## config.mk

```make
export PLATFORM = ihp-sg13g2
export DESIGN_NAME = membus_arbiter_flat
export DESIGN_NICKNAME = d
export VERILOG_FILES = /design/src/rtl/eei_pkg.sv /design/src/rtl/membus_pkg.sv /design/src/rtl/membus_arbiter_if.sv /design/src/rtl/membus_arbiter.sv /design/src/flat_wrapper.sv
export SDC_FILE = /design/constraint.sdc
export NUM_CORES = 1
export LEC_CHECK = 0
export ABC_AREA = 1
export BUFFER_PORTS_ARGS = -buffer_cell sg13g2_buf_2
export CORE_MARGIN = 25
export CORE_UTILIZATION = 31
export CTS_BUF_LIST = sg13g2_buf_8
export DETAILED_ROUTE_END_ITERATION = 8
export GPL_TIMING_DRIVEN = 0
export MAX_ROUTING_LAYER = Metal4
export PLACE_DENSITY = 0.89
export SLEW_MARGIN = 20
export SYNTH_ARGS = -nofsm -noshare
export SYNTH_HDL_FRONTEND = slang
export SYNTH_SLANG_ARGS = --single-unit
```

## constraint.sdc

```tcl
create_clock -name clk -period 2.25 [get_ports clk]
set_input_delay 0.225 -clock clk [delete_from_list [all_inputs] [get_ports clk]]
set_output_delay 0.225 -clock clk [all_outputs]
set_load 0.03 [all_outputs]
```

## src/rtl/eei_pkg.sv

```systemverilog
// Execution-environment constants shared by the memory-side blocks.
package eei;
  localparam int MEM_ADDR_WIDTH = 16;
  localparam int MEM_DATA_WIDTH = 64;
endpackage

```

## src/rtl/membus_pkg.sv

```systemverilog
// Types and default widths for the fetch/data memory bus arbiter.
package membus_pkg;
  import eei::*;

  localparam int ADDR_W = MEM_ADDR_WIDTH;
  localparam int DATA_W = MEM_DATA_WIDTH;

  typedef enum logic {OWN_FETCH, OWN_DATA} Owner;
  typedef enum logic {ST_IDLE, ST_BUSY} ArbState;
endpackage

```

## src/rtl/membus_arbiter_if.sv

```systemverilog
// Bundles the fetch port, load/store port and shared memory port of the arbiter.
interface membus_arbiter_if #(
    parameter int ADDR_WIDTH = membus_pkg::ADDR_W,
    parameter int DATA_WIDTH = membus_pkg::DATA_W
);
    // Handshake: a request transfers in the cycle where valid and ready are both
    // high; the requester holds valid and payload stable until then. Responses
    // (rvalid) are single-cycle pulses with no back-pressure.
    logic                    i_valid;
    logic                    i_ready;
    logic [ADDR_WIDTH-1:0]   i_addr;
    logic                    i_rvalid;
    logic [DATA_WIDTH-1:0]   i_rdata;

    logic                    d_valid;
    logic                    d_ready;
    logic [ADDR_WIDTH-1:0]   d_addr;
    logic                    d_wen;
    logic [DATA_WIDTH-1:0]   d_wdata;
    logic [DATA_WIDTH/8-1:0] d_wmask;
    logic                    d_rvalid;
    logic [DATA_WIDTH-1:0]   d_rdata;

    logic                    m_valid;
    logic                    m_ready;
    logic [ADDR_WIDTH-1:0]   m_addr;
    logic                    m_wen;
    logic [DATA_WIDTH-1:0]   m_wdata;
    logic [DATA_WIDTH/8-1:0] m_wmask;
    logic                    m_rvalid;
    logic [DATA_WIDTH-1:0]   m_rdata;

    modport slave (
        input  i_valid, i_addr,
        output i_ready, i_rvalid, i_rdata,
        input  d_valid, d_addr, d_wen, d_wdata, d_wmask,
        output d_ready, d_rvalid, d_rdata,
        output m_valid, m_addr, m_wen, m_wdata, m_wmask,
        input  m_ready, m_rvalid, m_rdata
    );

    modport master (
        output i_valid, i_addr,
        input  i_ready, i_rvalid, i_rdata,
        output d_valid, d_addr, d_wen, d_wdata, d_wmask,
        input  d_ready, d_rvalid, d_rdata,
        input  m_valid, m_addr, m_wen, m_wdata, m_wmask,
        output m_ready, m_rvalid, m_rdata
    );
endinterface

```

## src/rtl/membus_arbiter.sv

```systemverilog
// Two-requester memory arbiter: fetch vs load/store, one outstanding transaction,
// round-robin on simultaneous requests, request payload passed through unlatched.
module membus_arbiter
  import membus_pkg::*;
#(
    parameter int ADDR_WIDTH = ADDR_W,
    parameter int DATA_WIDTH = DATA_W
) (
    input  logic              clk,
    input  logic              rst,
    membus_arbiter_if.slave   bus,
    output ArbState           dbg_state_o,
    output Owner              dbg_owner_o,
    output Owner              dbg_last_grant_o
);
    localparam int MASK_W = DATA_WIDTH / 8;

    ArbState state_q, state_d;
    Owner    owner_q, owner_d;
    Owner    last_grant_q, last_grant_d;

    logic    grant_any;
    Owner    grant;

    always_ff @(posedge clk or negedge rst) begin
        if (!rst) begin
            state_q      <= ST_IDLE;
            owner_q      <= OWN_FETCH;
            last_grant_q <= OWN_FETCH;
        end else begin
            state_q      <= state_d;
            owner_q      <= owner_d;
            last_grant_q <= last_grant_d;
        end
    end

    // On a tie, whoever did not win last time gets the bus.
    always_comb begin
        grant_any = bus.i_valid | bus.d_valid;
        grant     = OWN_FETCH;
        if (bus.i_valid && bus.d_valid) begin
            grant = (last_grant_q == OWN_FETCH) ? OWN_DATA : OWN_FETCH;
        end else if (bus.d_valid) begin
            grant = OWN_DATA;
        end
    end

    always_comb begin
        state_d      = state_q;
        owner_d      = owner_q;
        last_grant_d = last_grant_q;
        bus.m_valid  = 1'b0;
        bus.m_addr   = {ADDR_WIDTH{1'b0}};
        bus.m_wen    = 1'b0;
        bus.m_wdata  = {DATA_WIDTH{1'b0}};
        bus.m_wmask  = {MASK_W{1'b0}};
        bus.i_ready  = 1'b0;
        bus.d_ready  = 1'b0;
        bus.i_rvalid = 1'b0;
        bus.d_rvalid = 1'b0;

        case (state_q)
            ST_IDLE: begin
                if (grant_any) begin
                    bus.m_valid = 1'b1;
                    if (grant == OWN_DATA) begin
                        bus.m_addr  = bus.d_addr;
                        bus.m_wen   = bus.d_wen;
                        bus.m_wdata = bus.d_wdata;
                        bus.m_wmask = bus.d_wmask;
                        bus.d_ready = bus.m_ready;
                    end else begin
                        bus.m_addr  = bus.i_addr;
                        bus.i_ready = bus.m_ready;
                    end
                    if (bus.m_ready) begin
                        state_d      = ST_BUSY;
                        owner_d      = grant;
                        last_grant_d = grant;
                    end
                end
            end
            ST_BUSY: begin
                if (bus.m_rvalid) begin
                    bus.i_rvalid = (owner_q == OWN_FETCH);
                    bus.d_rvalid = (owner_q == OWN_DATA);
                    state_d      = ST_IDLE;
                end
            end
            default: state_d = ST_IDLE;
        endcase
    end

    assign bus.i_rdata = bus.m_rdata;
    assign bus.d_rdata = bus.m_rdata;

    assign dbg_state_o      = state_q;
    assign dbg_owner_o      = owner_q;
    assign dbg_last_grant_o = last_grant_q;
endmodule
```

## src/flat_wrapper.sv

```systemverilog
// flat-port wrapper written by rule: the top's interface ports become plain ports
module membus_arbiter_flat import membus_pkg::*;
#(
    parameter int ADDR_WIDTH = ADDR_W,
    parameter int DATA_WIDTH = DATA_W
)
  (clk, rst, dbg_state_o, dbg_owner_o, dbg_last_grant_o, bus_i_valid, bus_i_addr, bus_i_ready, bus_i_rvalid, bus_i_rdata, bus_d_valid, bus_d_addr, bus_d_wen, bus_d_wdata, bus_d_wmask, bus_d_ready, bus_d_rvalid, bus_d_rdata, bus_m_valid, bus_m_addr, bus_m_wen, bus_m_wdata, bus_m_wmask, bus_m_ready, bus_m_rvalid, bus_m_rdata);
  membus_arbiter_if #(.ADDR_WIDTH(ADDR_WIDTH), .DATA_WIDTH(DATA_WIDTH)) bus_i ();
  input  logic clk;
  input  logic rst;
  output ArbState dbg_state_o;
  output Owner dbg_owner_o;
  output Owner dbg_last_grant_o;
  input wire logic [$bits(bus_i.i_valid)-1:0] bus_i_valid;
  input wire logic [$bits(bus_i.i_addr)-1:0] bus_i_addr;
  output wire logic [$bits(bus_i.i_ready)-1:0] bus_i_ready;
  output wire logic [$bits(bus_i.i_rvalid)-1:0] bus_i_rvalid;
  output wire logic [$bits(bus_i.i_rdata)-1:0] bus_i_rdata;
  input wire logic [$bits(bus_i.d_valid)-1:0] bus_d_valid;
  input wire logic [$bits(bus_i.d_addr)-1:0] bus_d_addr;
  input wire logic [$bits(bus_i.d_wen)-1:0] bus_d_wen;
  input wire logic [$bits(bus_i.d_wdata)-1:0] bus_d_wdata;
  input wire logic [$bits(bus_i.d_wmask)-1:0] bus_d_wmask;
  output wire logic [$bits(bus_i.d_ready)-1:0] bus_d_ready;
  output wire logic [$bits(bus_i.d_rvalid)-1:0] bus_d_rvalid;
  output wire logic [$bits(bus_i.d_rdata)-1:0] bus_d_rdata;
  output wire logic [$bits(bus_i.m_valid)-1:0] bus_m_valid;
  output wire logic [$bits(bus_i.m_addr)-1:0] bus_m_addr;
  output wire logic [$bits(bus_i.m_wen)-1:0] bus_m_wen;
  output wire logic [$bits(bus_i.m_wdata)-1:0] bus_m_wdata;
  output wire logic [$bits(bus_i.m_wmask)-1:0] bus_m_wmask;
  input wire logic [$bits(bus_i.m_ready)-1:0] bus_m_ready;
  input wire logic [$bits(bus_i.m_rvalid)-1:0] bus_m_rvalid;
  input wire logic [$bits(bus_i.m_rdata)-1:0] bus_m_rdata;
  assign bus_i.i_valid = bus_i_valid;
  assign bus_i.i_addr = bus_i_addr;
  assign bus_i_ready = bus_i.i_ready;
  assign bus_i_rvalid = bus_i.i_rvalid;
  assign bus_i_rdata = bus_i.i_rdata;
  assign bus_i.d_valid = bus_d_valid;
  assign bus_i.d_addr = bus_d_addr;
  assign bus_i.d_wen = bus_d_wen;
  assign bus_i.d_wdata = bus_d_wdata;
  assign bus_i.d_wmask = bus_d_wmask;
  assign bus_d_ready = bus_i.d_ready;
  assign bus_d_rvalid = bus_i.d_rvalid;
  assign bus_d_rdata = bus_i.d_rdata;
  assign bus_m_valid = bus_i.m_valid;
  assign bus_m_addr = bus_i.m_addr;
  assign bus_m_wen = bus_i.m_wen;
  assign bus_m_wdata = bus_i.m_wdata;
  assign bus_m_wmask = bus_i.m_wmask;
  assign bus_i.m_ready = bus_m_ready;
  assign bus_i.m_rvalid = bus_m_rvalid;
  assign bus_i.m_rdata = bus_m_rdata;
  membus_arbiter #(.ADDR_WIDTH(ADDR_WIDTH), .DATA_WIDTH(DATA_WIDTH)) u_core (.clk(clk), .rst(rst), .bus(bus_i), .dbg_state_o(dbg_state_o), .dbg_owner_o(dbg_owner_o), .dbg_last_grant_o(dbg_last_grant_o));
endmodule
```

# After elaboration in Yosys (flattened, before gate mapping)
# Index checks and enable logic that the tools add are counted.
[word_totals] input_bits=175 wordCells=38 reg_bits=2 output_inout_bits=225
[op_classes] bitwise=3 mux=31 reduce_logical=2
[ops] op="two-way mux 64 bit" n=3
[ops] op="two-way mux 16 bit" n=3
[ops] op="two-way mux 8 bit" n=3
[ops] op="two-way mux 1 bit" n=21
[ops] op="AND reduction 3 bit" n=1
[ops] op="inverter 1 bit" n=2
[ops] op="case mux 1 bit (2 select lines)" n=1
[ops] op="logical AND 1 bit" n=1
[ops] op="OR 1 bit" n=1

# Depth between registers and ports, before layout
# Gate-level depths: netlist (run 1).
[depth] depth_word=5 mapped_depth=7 ltp_nobuf=5

# Worst setup path after synthesis (run 1)
# No wires, ideal clock.
[synth_timing] kind="input to output" from="input port bus_d_valid" to="output port bus_m_addr[10]" n_path_buf=2 path_slack_ps=1097 arrival_time_ps=928 cell_stages=6 t_required_ps=2025 path_cell_list="buf_8 -> inv_1 -> a21oi_2 -> buf_2 -> nand2_1 -> nor2b_1"
[synth_via] elab_chain_cells=5 word_cells_on_any_way=7 cone_classes="mux: 5; bitwise: 1; reduce/logical: 1"
[synth_lines] element="from (decl)" line_no="flat_wrapper.sv:19" text="input wire logic [$bits(bus_i.d_valid)-1:0] bus_d_valid;"
[synth_lines] element="two-way mux 1 bit or logical AND 1 bit (tied branches)" line_no="membus_arbiter.sv:43, membus_arbiter.sv:41"
[synth_lines] element="two-way mux 1 bit" line_no="membus_arbiter.sv:41" text="if (bus.i_valid && bus.d_valid) begin"
[synth_lines] element="two-way mux 16 bit" line_no="membus_arbiter.sv:66" text="if (grant == OWN_DATA) begin"
[synth_lines] element="two-way mux 16 bit *" line_no="membus_arbiter.sv:64" text="if (grant_any) begin"
[synth_lines] element="two-way mux 16 bit *" line_no="membus_arbiter.sv:62" text="case (state_q)"
[synth_lines] element="to (decl)" line_no="flat_wrapper.sv:28" text="output wire logic [$bits(bus_i.m_addr)-1:0] bus_m_addr;"
# Every way passes the cells marked *; elsewhere a longest branch is shown, timed or not.

==> results of run 1 <==
[power breakdown]
part / switching [W] / internal (W) / total (W)
combinational: 0.000513 / 0.000391 / 0.000904
sequential: 0.00000702 / 0.0000570 / 0.0000641
clock: 0.0000197 / 0.0000972 / 0.000117
total: 0.000540 / 0.000545 / 0.00109
[cell type report]
class                   count  area share, %
clock buffers               3           1.11
repair buffers            347           49.0
multi-input cells         150           25.4
inverters                  23           1.99
flip-flops and latches      2           1.54
plain buffers             142           20.9
[metrics by stage]
| step | util [%] | power (W) | hold WS (ns) | std cells | instance area, µm² |
|---|---|---|---|---|---|
| after floorplan | - | 0.000623 | 0.299 | 317 | 3180 |
| after global placement | 62.7 | 0.000932 | 0.358 | 651 | 6210 |
| after detailed placement | 63.6 | 0.000968 | 0.355 | 664 | 6300 |
| after CTS | 64.3 | 0.00109 | 0.277 | 667 | 6370 |
| after global routing | 64.3 | 0.00114 | 0.280 | 667 | 6370 |
| final | 64.3 | 0.00109 | 0.279 | 667 | 6370 |
[per-layer routing]
layer / GRT usage (%) / wire, µm / vias up
Metal5: - / 0 / -
Metal4: 0 / 368 / 0
Metal3: 18.6 / 9250 / 81
Metal2: 33.4 / 13100 / 1381
Metal1: - / - / 1514
[cells by family after synthesis]
kind of cell           share of synthesized area (%)
DFF                                             3.08
and+or+nand+nor                                 49.9
buffers and inverters                           45.9
AOI/OAI and AO/OA                               1.03
[worst paths after layout]
| check | start | endpoint | slack (ns) | depth (start not counted) |
|---|---|---|---|---|
| worst max-delay path | u_core.dbg_owner_o | bus_m_wdata[45] | 0.16 | 10 |
| worst min-delay path | rst | u_core.dbg_owner_o | 0.28 | 1 |
| worst max register to register | u_core.dbg_owner_o | u_core.dbg_owner_o | 1.45 | 5 |
| worst min register to register | u_core.dbg_owner_o | u_core.dbg_owner_o | 0.36 | 2 |
| max in group asynchronous | rst | u_core.dbg_state_o | 1.95 | 1 |
| min in group clk | bus_m_rvalid | u_core.dbg_state_o | 0.28 | 2 |
[critical path: cells and delay by family (launching register included)]
kind / cells / cell delay, ns
buffers and inverters: 6 / 1.11
and+or+nand+nor: 4 / 0.40
DFF: 1 / 0.24
[cells in the mapped netlist]
cell,n,area [µm²]
buf_2,2,18.1
inv_1,22,120
nand3b_1,16,203
and3_1,1,12.7
buf_8,2,47.2
nor2_1,2,14.5
nor2b_2,70,889
nand2_2,3,32.7
dfrbpq_1,2,98.0
inv_2,1,7.26
o21ai_1,2,18.1
nand2_1,35,254
nor3_1,1,9.07
a21oi_2,1,14.5
nor2b_1,19,172
buf_16,7,318
buf_1,131,951
[state kept, by name, indices dropped and copies added (netlist names)]
| register | cells |
|---|---|
| u_core.dbg_state_o | 1 |
| u_core.dbg_owner_o | 1 |
==> run_results.csv, run 1 <==
group,metric,value,unit
global_routing,grt_usage,17.4,%
critical_path,path_common_cell,"nand2_2",
global_routing,grt-ovfl-total,0,
layout,area_growth,101,%
clocking,cts_buffers,3,
sta,drv_fanout,0,
sta,setup_tns,0,ns
layout,multiInputGateArea,0.00162,mm²
power,power.leakage,286,nW
sta,fmax,478,MHz
global_routing,antenna_found_initial,0,
synth,synthCells,317,
critical_path,arrival,1.87,ns
critical_path,startpoint_type,"register",
sta,fin_ws,0.159,ns
run,drv_cap,0,
placed_design,place.gp.congestion,0.884,
sta,tightest_slew,0.564,ns
clocking,cts_resized,0,
synth,synth_nets,492,
sta,clock_skew,0.000290,ns
detailed_routing,vias,2976,
synth,synth_seq_cells,2,
synth,avgSynthCellArea,10.0,µm²
clocking,cts_sinks,2,
clocking,clock_path_buffers,2,
die,die_h,151,µm
layout,layout_common_cells,"buf_2, buf_1, nor2b_2, nand2_1, inv_1",
min_path,hp-class,"in -> async",
detailed_routing,wl_per_cell,34.0,µm
synth,yosys_warnings,1,
placed_design,post-place-ws,0.233,ns
detailed_routing,via_per_inst,4.46,
layout,fillCellCount,545,
global_routing,grt_pass1_wl,30.3,mm
clocking,clock_latency,0.11,ns
critical_path,worst_path_largest_cell_delay,0.44,ns
sta,layout_min_cycle_time,2.09,ns
critical_path,crit_path_max_fanout,8,
layout,drive_gt1_share,63.4,%
clocking,clk_pin_slew_worst_paths,0.02,ns
critical_path,crit_path_cell_trace,"nand2_2 -> nand2_2 -> inv_2 -> nand2_2 -> buf_8 -> buf_1 -> buf_16 -> buf_1 -> nor2b_2 -> buf_2",
die,die_w,151,µm
layout,final_common_cell,"buf_2",
synth,syn_area,0.00318,mm²
clocking,cts_tree,"done",
synth,synth.yosys.seq_area_share,3.08,%
die,start_util,32.1,%
global_routing,grt_pass1_vias,2945,
layout,num-nets-final,844,
placed_design,portBuffers,334,
clocking,cts-hold-fix-buffers,0,
layout,ff_latch_area,98.0,µm²
placed_design,hpwl,21.5,mm
clocking,cts_setup_buffers,0,
die,std_cell_rows,26,
sta,final-setup-viol-count,0,
sta,finalCritPeriodShare,93.0,%
die,core-area,0.00991,mm²
layout,antenna_cells,0,
clocking,root_buffer,"buf_8",
critical_path,slowest_stage,"buf_1",
detailed_routing,drt_pass1_iterations,4,
sta,hold_viol,0,
sta,grt_setup_unrepaired,"no",
detailed_routing,drc,0,
die,die_area,0.0229,mm²
detailed_routing,ant_nets,0,
sta,drv_slew,0,
global_routing,grt_max_degree,9,
power,power.density,170,mW/mm²
power,worst_ir_drop_vdd,0.00356,V
critical_path,path_class,"reg -> out",
critical_path,crit_required,2.03,ns
die,n_tap_cell,0,
synth,yosysUniqueCellTypes,17,
clocking,htreeDepth,1,
detailed_routing,drt_wl_total,22.7,mm
status,run_status,"finished clean",
detailed_routing,first_iter_violations,132,
die,io_pins,400,
critical_path,crit_path_end_kind,"output pin",
sta,relSlewSlack,77.5,%
Note: power is estimated with default switching activity, not from simulation.
==> inputs of run 2 (changes only) <==
--- a/config.mk
+++ b/config.mk
@@ -7,13 +7,17 @@
 export LEC_CHECK = 0
 export ABC_AREA = 1
 export BUFFER_PORTS_ARGS = -buffer_cell sg13g2_buf_2
+export CAP_MARGIN = 20
+export CELL_PAD_IN_SITES_DETAIL_PLACEMENT = 1
+export CELL_PAD_IN_SITES_GLOBAL_PLACEMENT = 2
 export CORE_MARGIN = 25
-export CORE_UTILIZATION = 31
+export CORE_UTILIZATION = 12
 export CTS_BUF_LIST = sg13g2_buf_8
 export DETAILED_ROUTE_END_ITERATION = 8
 export GPL_TIMING_DRIVEN = 0
 export MAX_ROUTING_LAYER = Metal4
-export PLACE_DENSITY = 0.89
+export PLACE_DENSITY_LB_ADDON = 0.1
+export RECOVER_POWER = 100
 export SLEW_MARGIN = 20
 export SYNTH_ARGS = -nofsm -noshare
 export SYNTH_HDL_FRONTEND = slang
==> run_results.csv, run 2 (synthesized netlist as in run 1, its figures left out) <==
group,metric,value,unit
detailed_routing,wl_per_cell,35.1,µm
detailed_routing,metal3_length,11.5,mm
power,p_int,0.000447,W
layout,postLayoutCellArea,0.00578,mm²
power,combPwrFrac,81.3,%
critical_path,crit_buf_inv,6,
sta,finalCritPeriodShare,82.5,%
min_path,hp-class,"in -> reg",
die,die_w,213,µm
global_routing,grt_usage,8.83,%
critical_path,critPathTopFamily,"buffers and inverters",
power,power.leakage,1200,nW
power,pwr-share-clk,12.2,%
layout,multiInputGateArea,0.00161,mm²
critical_path,startpoint_type,"register",
min_path,hp-start,"bus_m_rvalid",
die,io_pins,400,
layout,num-nets-final,844,
sta,clock_skew,0.0000713,ns
critical_path,r2r_start,"u_core.dbg_owner_o",
sta,hold_viol,0,
clocking,clock_path_buffers,2,
clocking,root_buffer,"buf_8",
critical_path,crit_start,"u_core.dbg_owner_o",
placed_design,place.gp.congestion,0.827,
die,die_h,213,µm
layout,final_core_util,22.5,%
clocking,clock_latency,0.12,ns
global_routing,grt_pass1_vias,3113,
critical_path,slowest_stage,"buf_1",
power,switchingPower,0.000525,W
sta,drv_fanout,0,
layout,fin_cells,667,
power,swShare,54.0,%
critical_path,arrival,1.63,ns
detailed_routing,first_iter_violations,59,
sta,final-setup-viol-count,0,
sta,layout_min_cycle_time,1.86,ns
sta,relSlewSlack,86.6,%
power,worst_ir_drop_vdd,0.00274,V
detailed_routing,drc,0,
layout,drive_gt1_share,30.0,%
layout,area_growth,82.0,%
global_routing,antenna_found_initial,0,
clocking,cts_setup_buffers,0,
power,power.density,168,mW/mm²
clocking,cts_sinks,2,
detailed_routing,via_per_inst,4.16,
global_routing,grt-ovfl-total,0,
clocking,clk_pin_slew_worst_paths,0.02,ns
critical_path,crit_path_max_fanout,8,
detailed_routing,wl_metal2,11.9,mm
layout,ff_latch_area,98.0,µm²
layout,final_common_cell,"buf_1",
detailed_routing,wl_metal4,4,µm
placed_design,hpwl,22.3,mm
placed_design,portBuffers,334,
sta,tightest_slew,0.337,ns
critical_path,crit_path_end_kind,"output pin",
detailed_routing,ant_nets,0,
sta,grt_setup_unrepaired,"no",
critical_path,crit_required,2.03,ns
die,die_area,0.0453,mm²
layout,layout_common_cells,"buf_1, buf_2, nor2b_2, nand2_1, inv_1",
critical_path,path_class,"reg -> out",
layout,fillCellCount,2211,
power,seq_power_share,6.6,%
clocking,htreeDepth,1,
critical_path,worst_path_largest_cell_delay,0.25,ns
run,drv_cap,0,
clocking,cts_buffers,3,
placed_design,dpl_cell_area,0.00630,mm²
detailed_routing,drt_wl_total,23.4,mm
critical_path,crit_path_cell_trace,"nand2_2 -> nand2_2 -> inv_1 -> nand2_2 -> buf_8 -> buf_2 -> buf_1 -> buf_1 -> nor2b_2 -> buf_1",
die,core-area,0.0258,mm²
die,start_util,12.3,%
sta,setup_tns,0,ns
sta,drv_slew,0,
detailed_routing,drt_pass1_iterations,3,
sta,fmax,539,MHz
die,n_tap_cell,0,
layout,antenna_cells,0,
status,run_status,"finished clean",
die,std_cell_rows,42,
global_routing,grt_pass1_wl,30.1,mm
placed_design,dp_cells,664,
detailed_routing,vias,2778,
clocking,cts_tree,"done",
global_routing,grt_max_degree,9,
power,power,0.000974,W
run 2: final timing paths:
kind                                       to  slack (ns)  cells after the start
max                           bus_m_wdata[19]        0.39                     10
min                        u_core.dbg_state_o        0.26                      2
max reg2reg                u_core.dbg_owner_o        1.41                      5
min reg2reg                u_core.dbg_owner_o        0.36                      2
max in group asynchronous  u_core.dbg_owner_o        1.94                      1
min in group asynchronous  u_core.dbg_state_o        0.29                      1
run 2: power groups by stage:
stage	clock network, W	logic [W]	registers (W)
2_1_floorplan	0	0.000555	0.0000688
3_3_place_gp	0	0.000895	0.0000651
3_5_place_dp	0	0.000915	0.0000650
4_1_cts	0.000119	0.000917	0.0000648
5_1_grt	0.000121	0.000851	0.0000651
6_report	0.000119	0.000791	0.0000638
run 2: layout make-up:
| class | instances | area share (%) |
|---|---|---|
| timing repair buffer | 347 | 47.3 |
| buffer | 142 | 19.7 |
| multi-input combinational | 150 | 27.9 |
| sequential | 2 | 1.69 |
| clock buffer | 3 | 1.22 |
| inverter | 23 | 2.16 |
run 2: layer usage:
| metal | global-route usage (%) | share of wire (%) | vias up |
|---|---|---|---|
| Metal1 | - | - | 1513 |
| Metal2 | 14.8 | 51 | 1261 |
| Metal3 | 11.1 | 49 | 4 |
| Metal4 | 0 | 0.017 | 0 |
| Metal5 | - | 0 | - |
run 2: through the flow:
stage / hold slack [ns] / setup WS [ns]
finish: 0.264 / 0.394
CTS: 0.268 / 0.0248
detailed placement: 0.358 / 0.126
floorplan: 0.299 / 1.10
global placement: 0.366 / 0.917
global route: 0.278 / 0.187
run 2: what timing repair did:
action | CTS | global route
endpoints found under the setup margin | 0 | 56
gates resized for setup | 0 | 1
hold buffers | 0 | 0
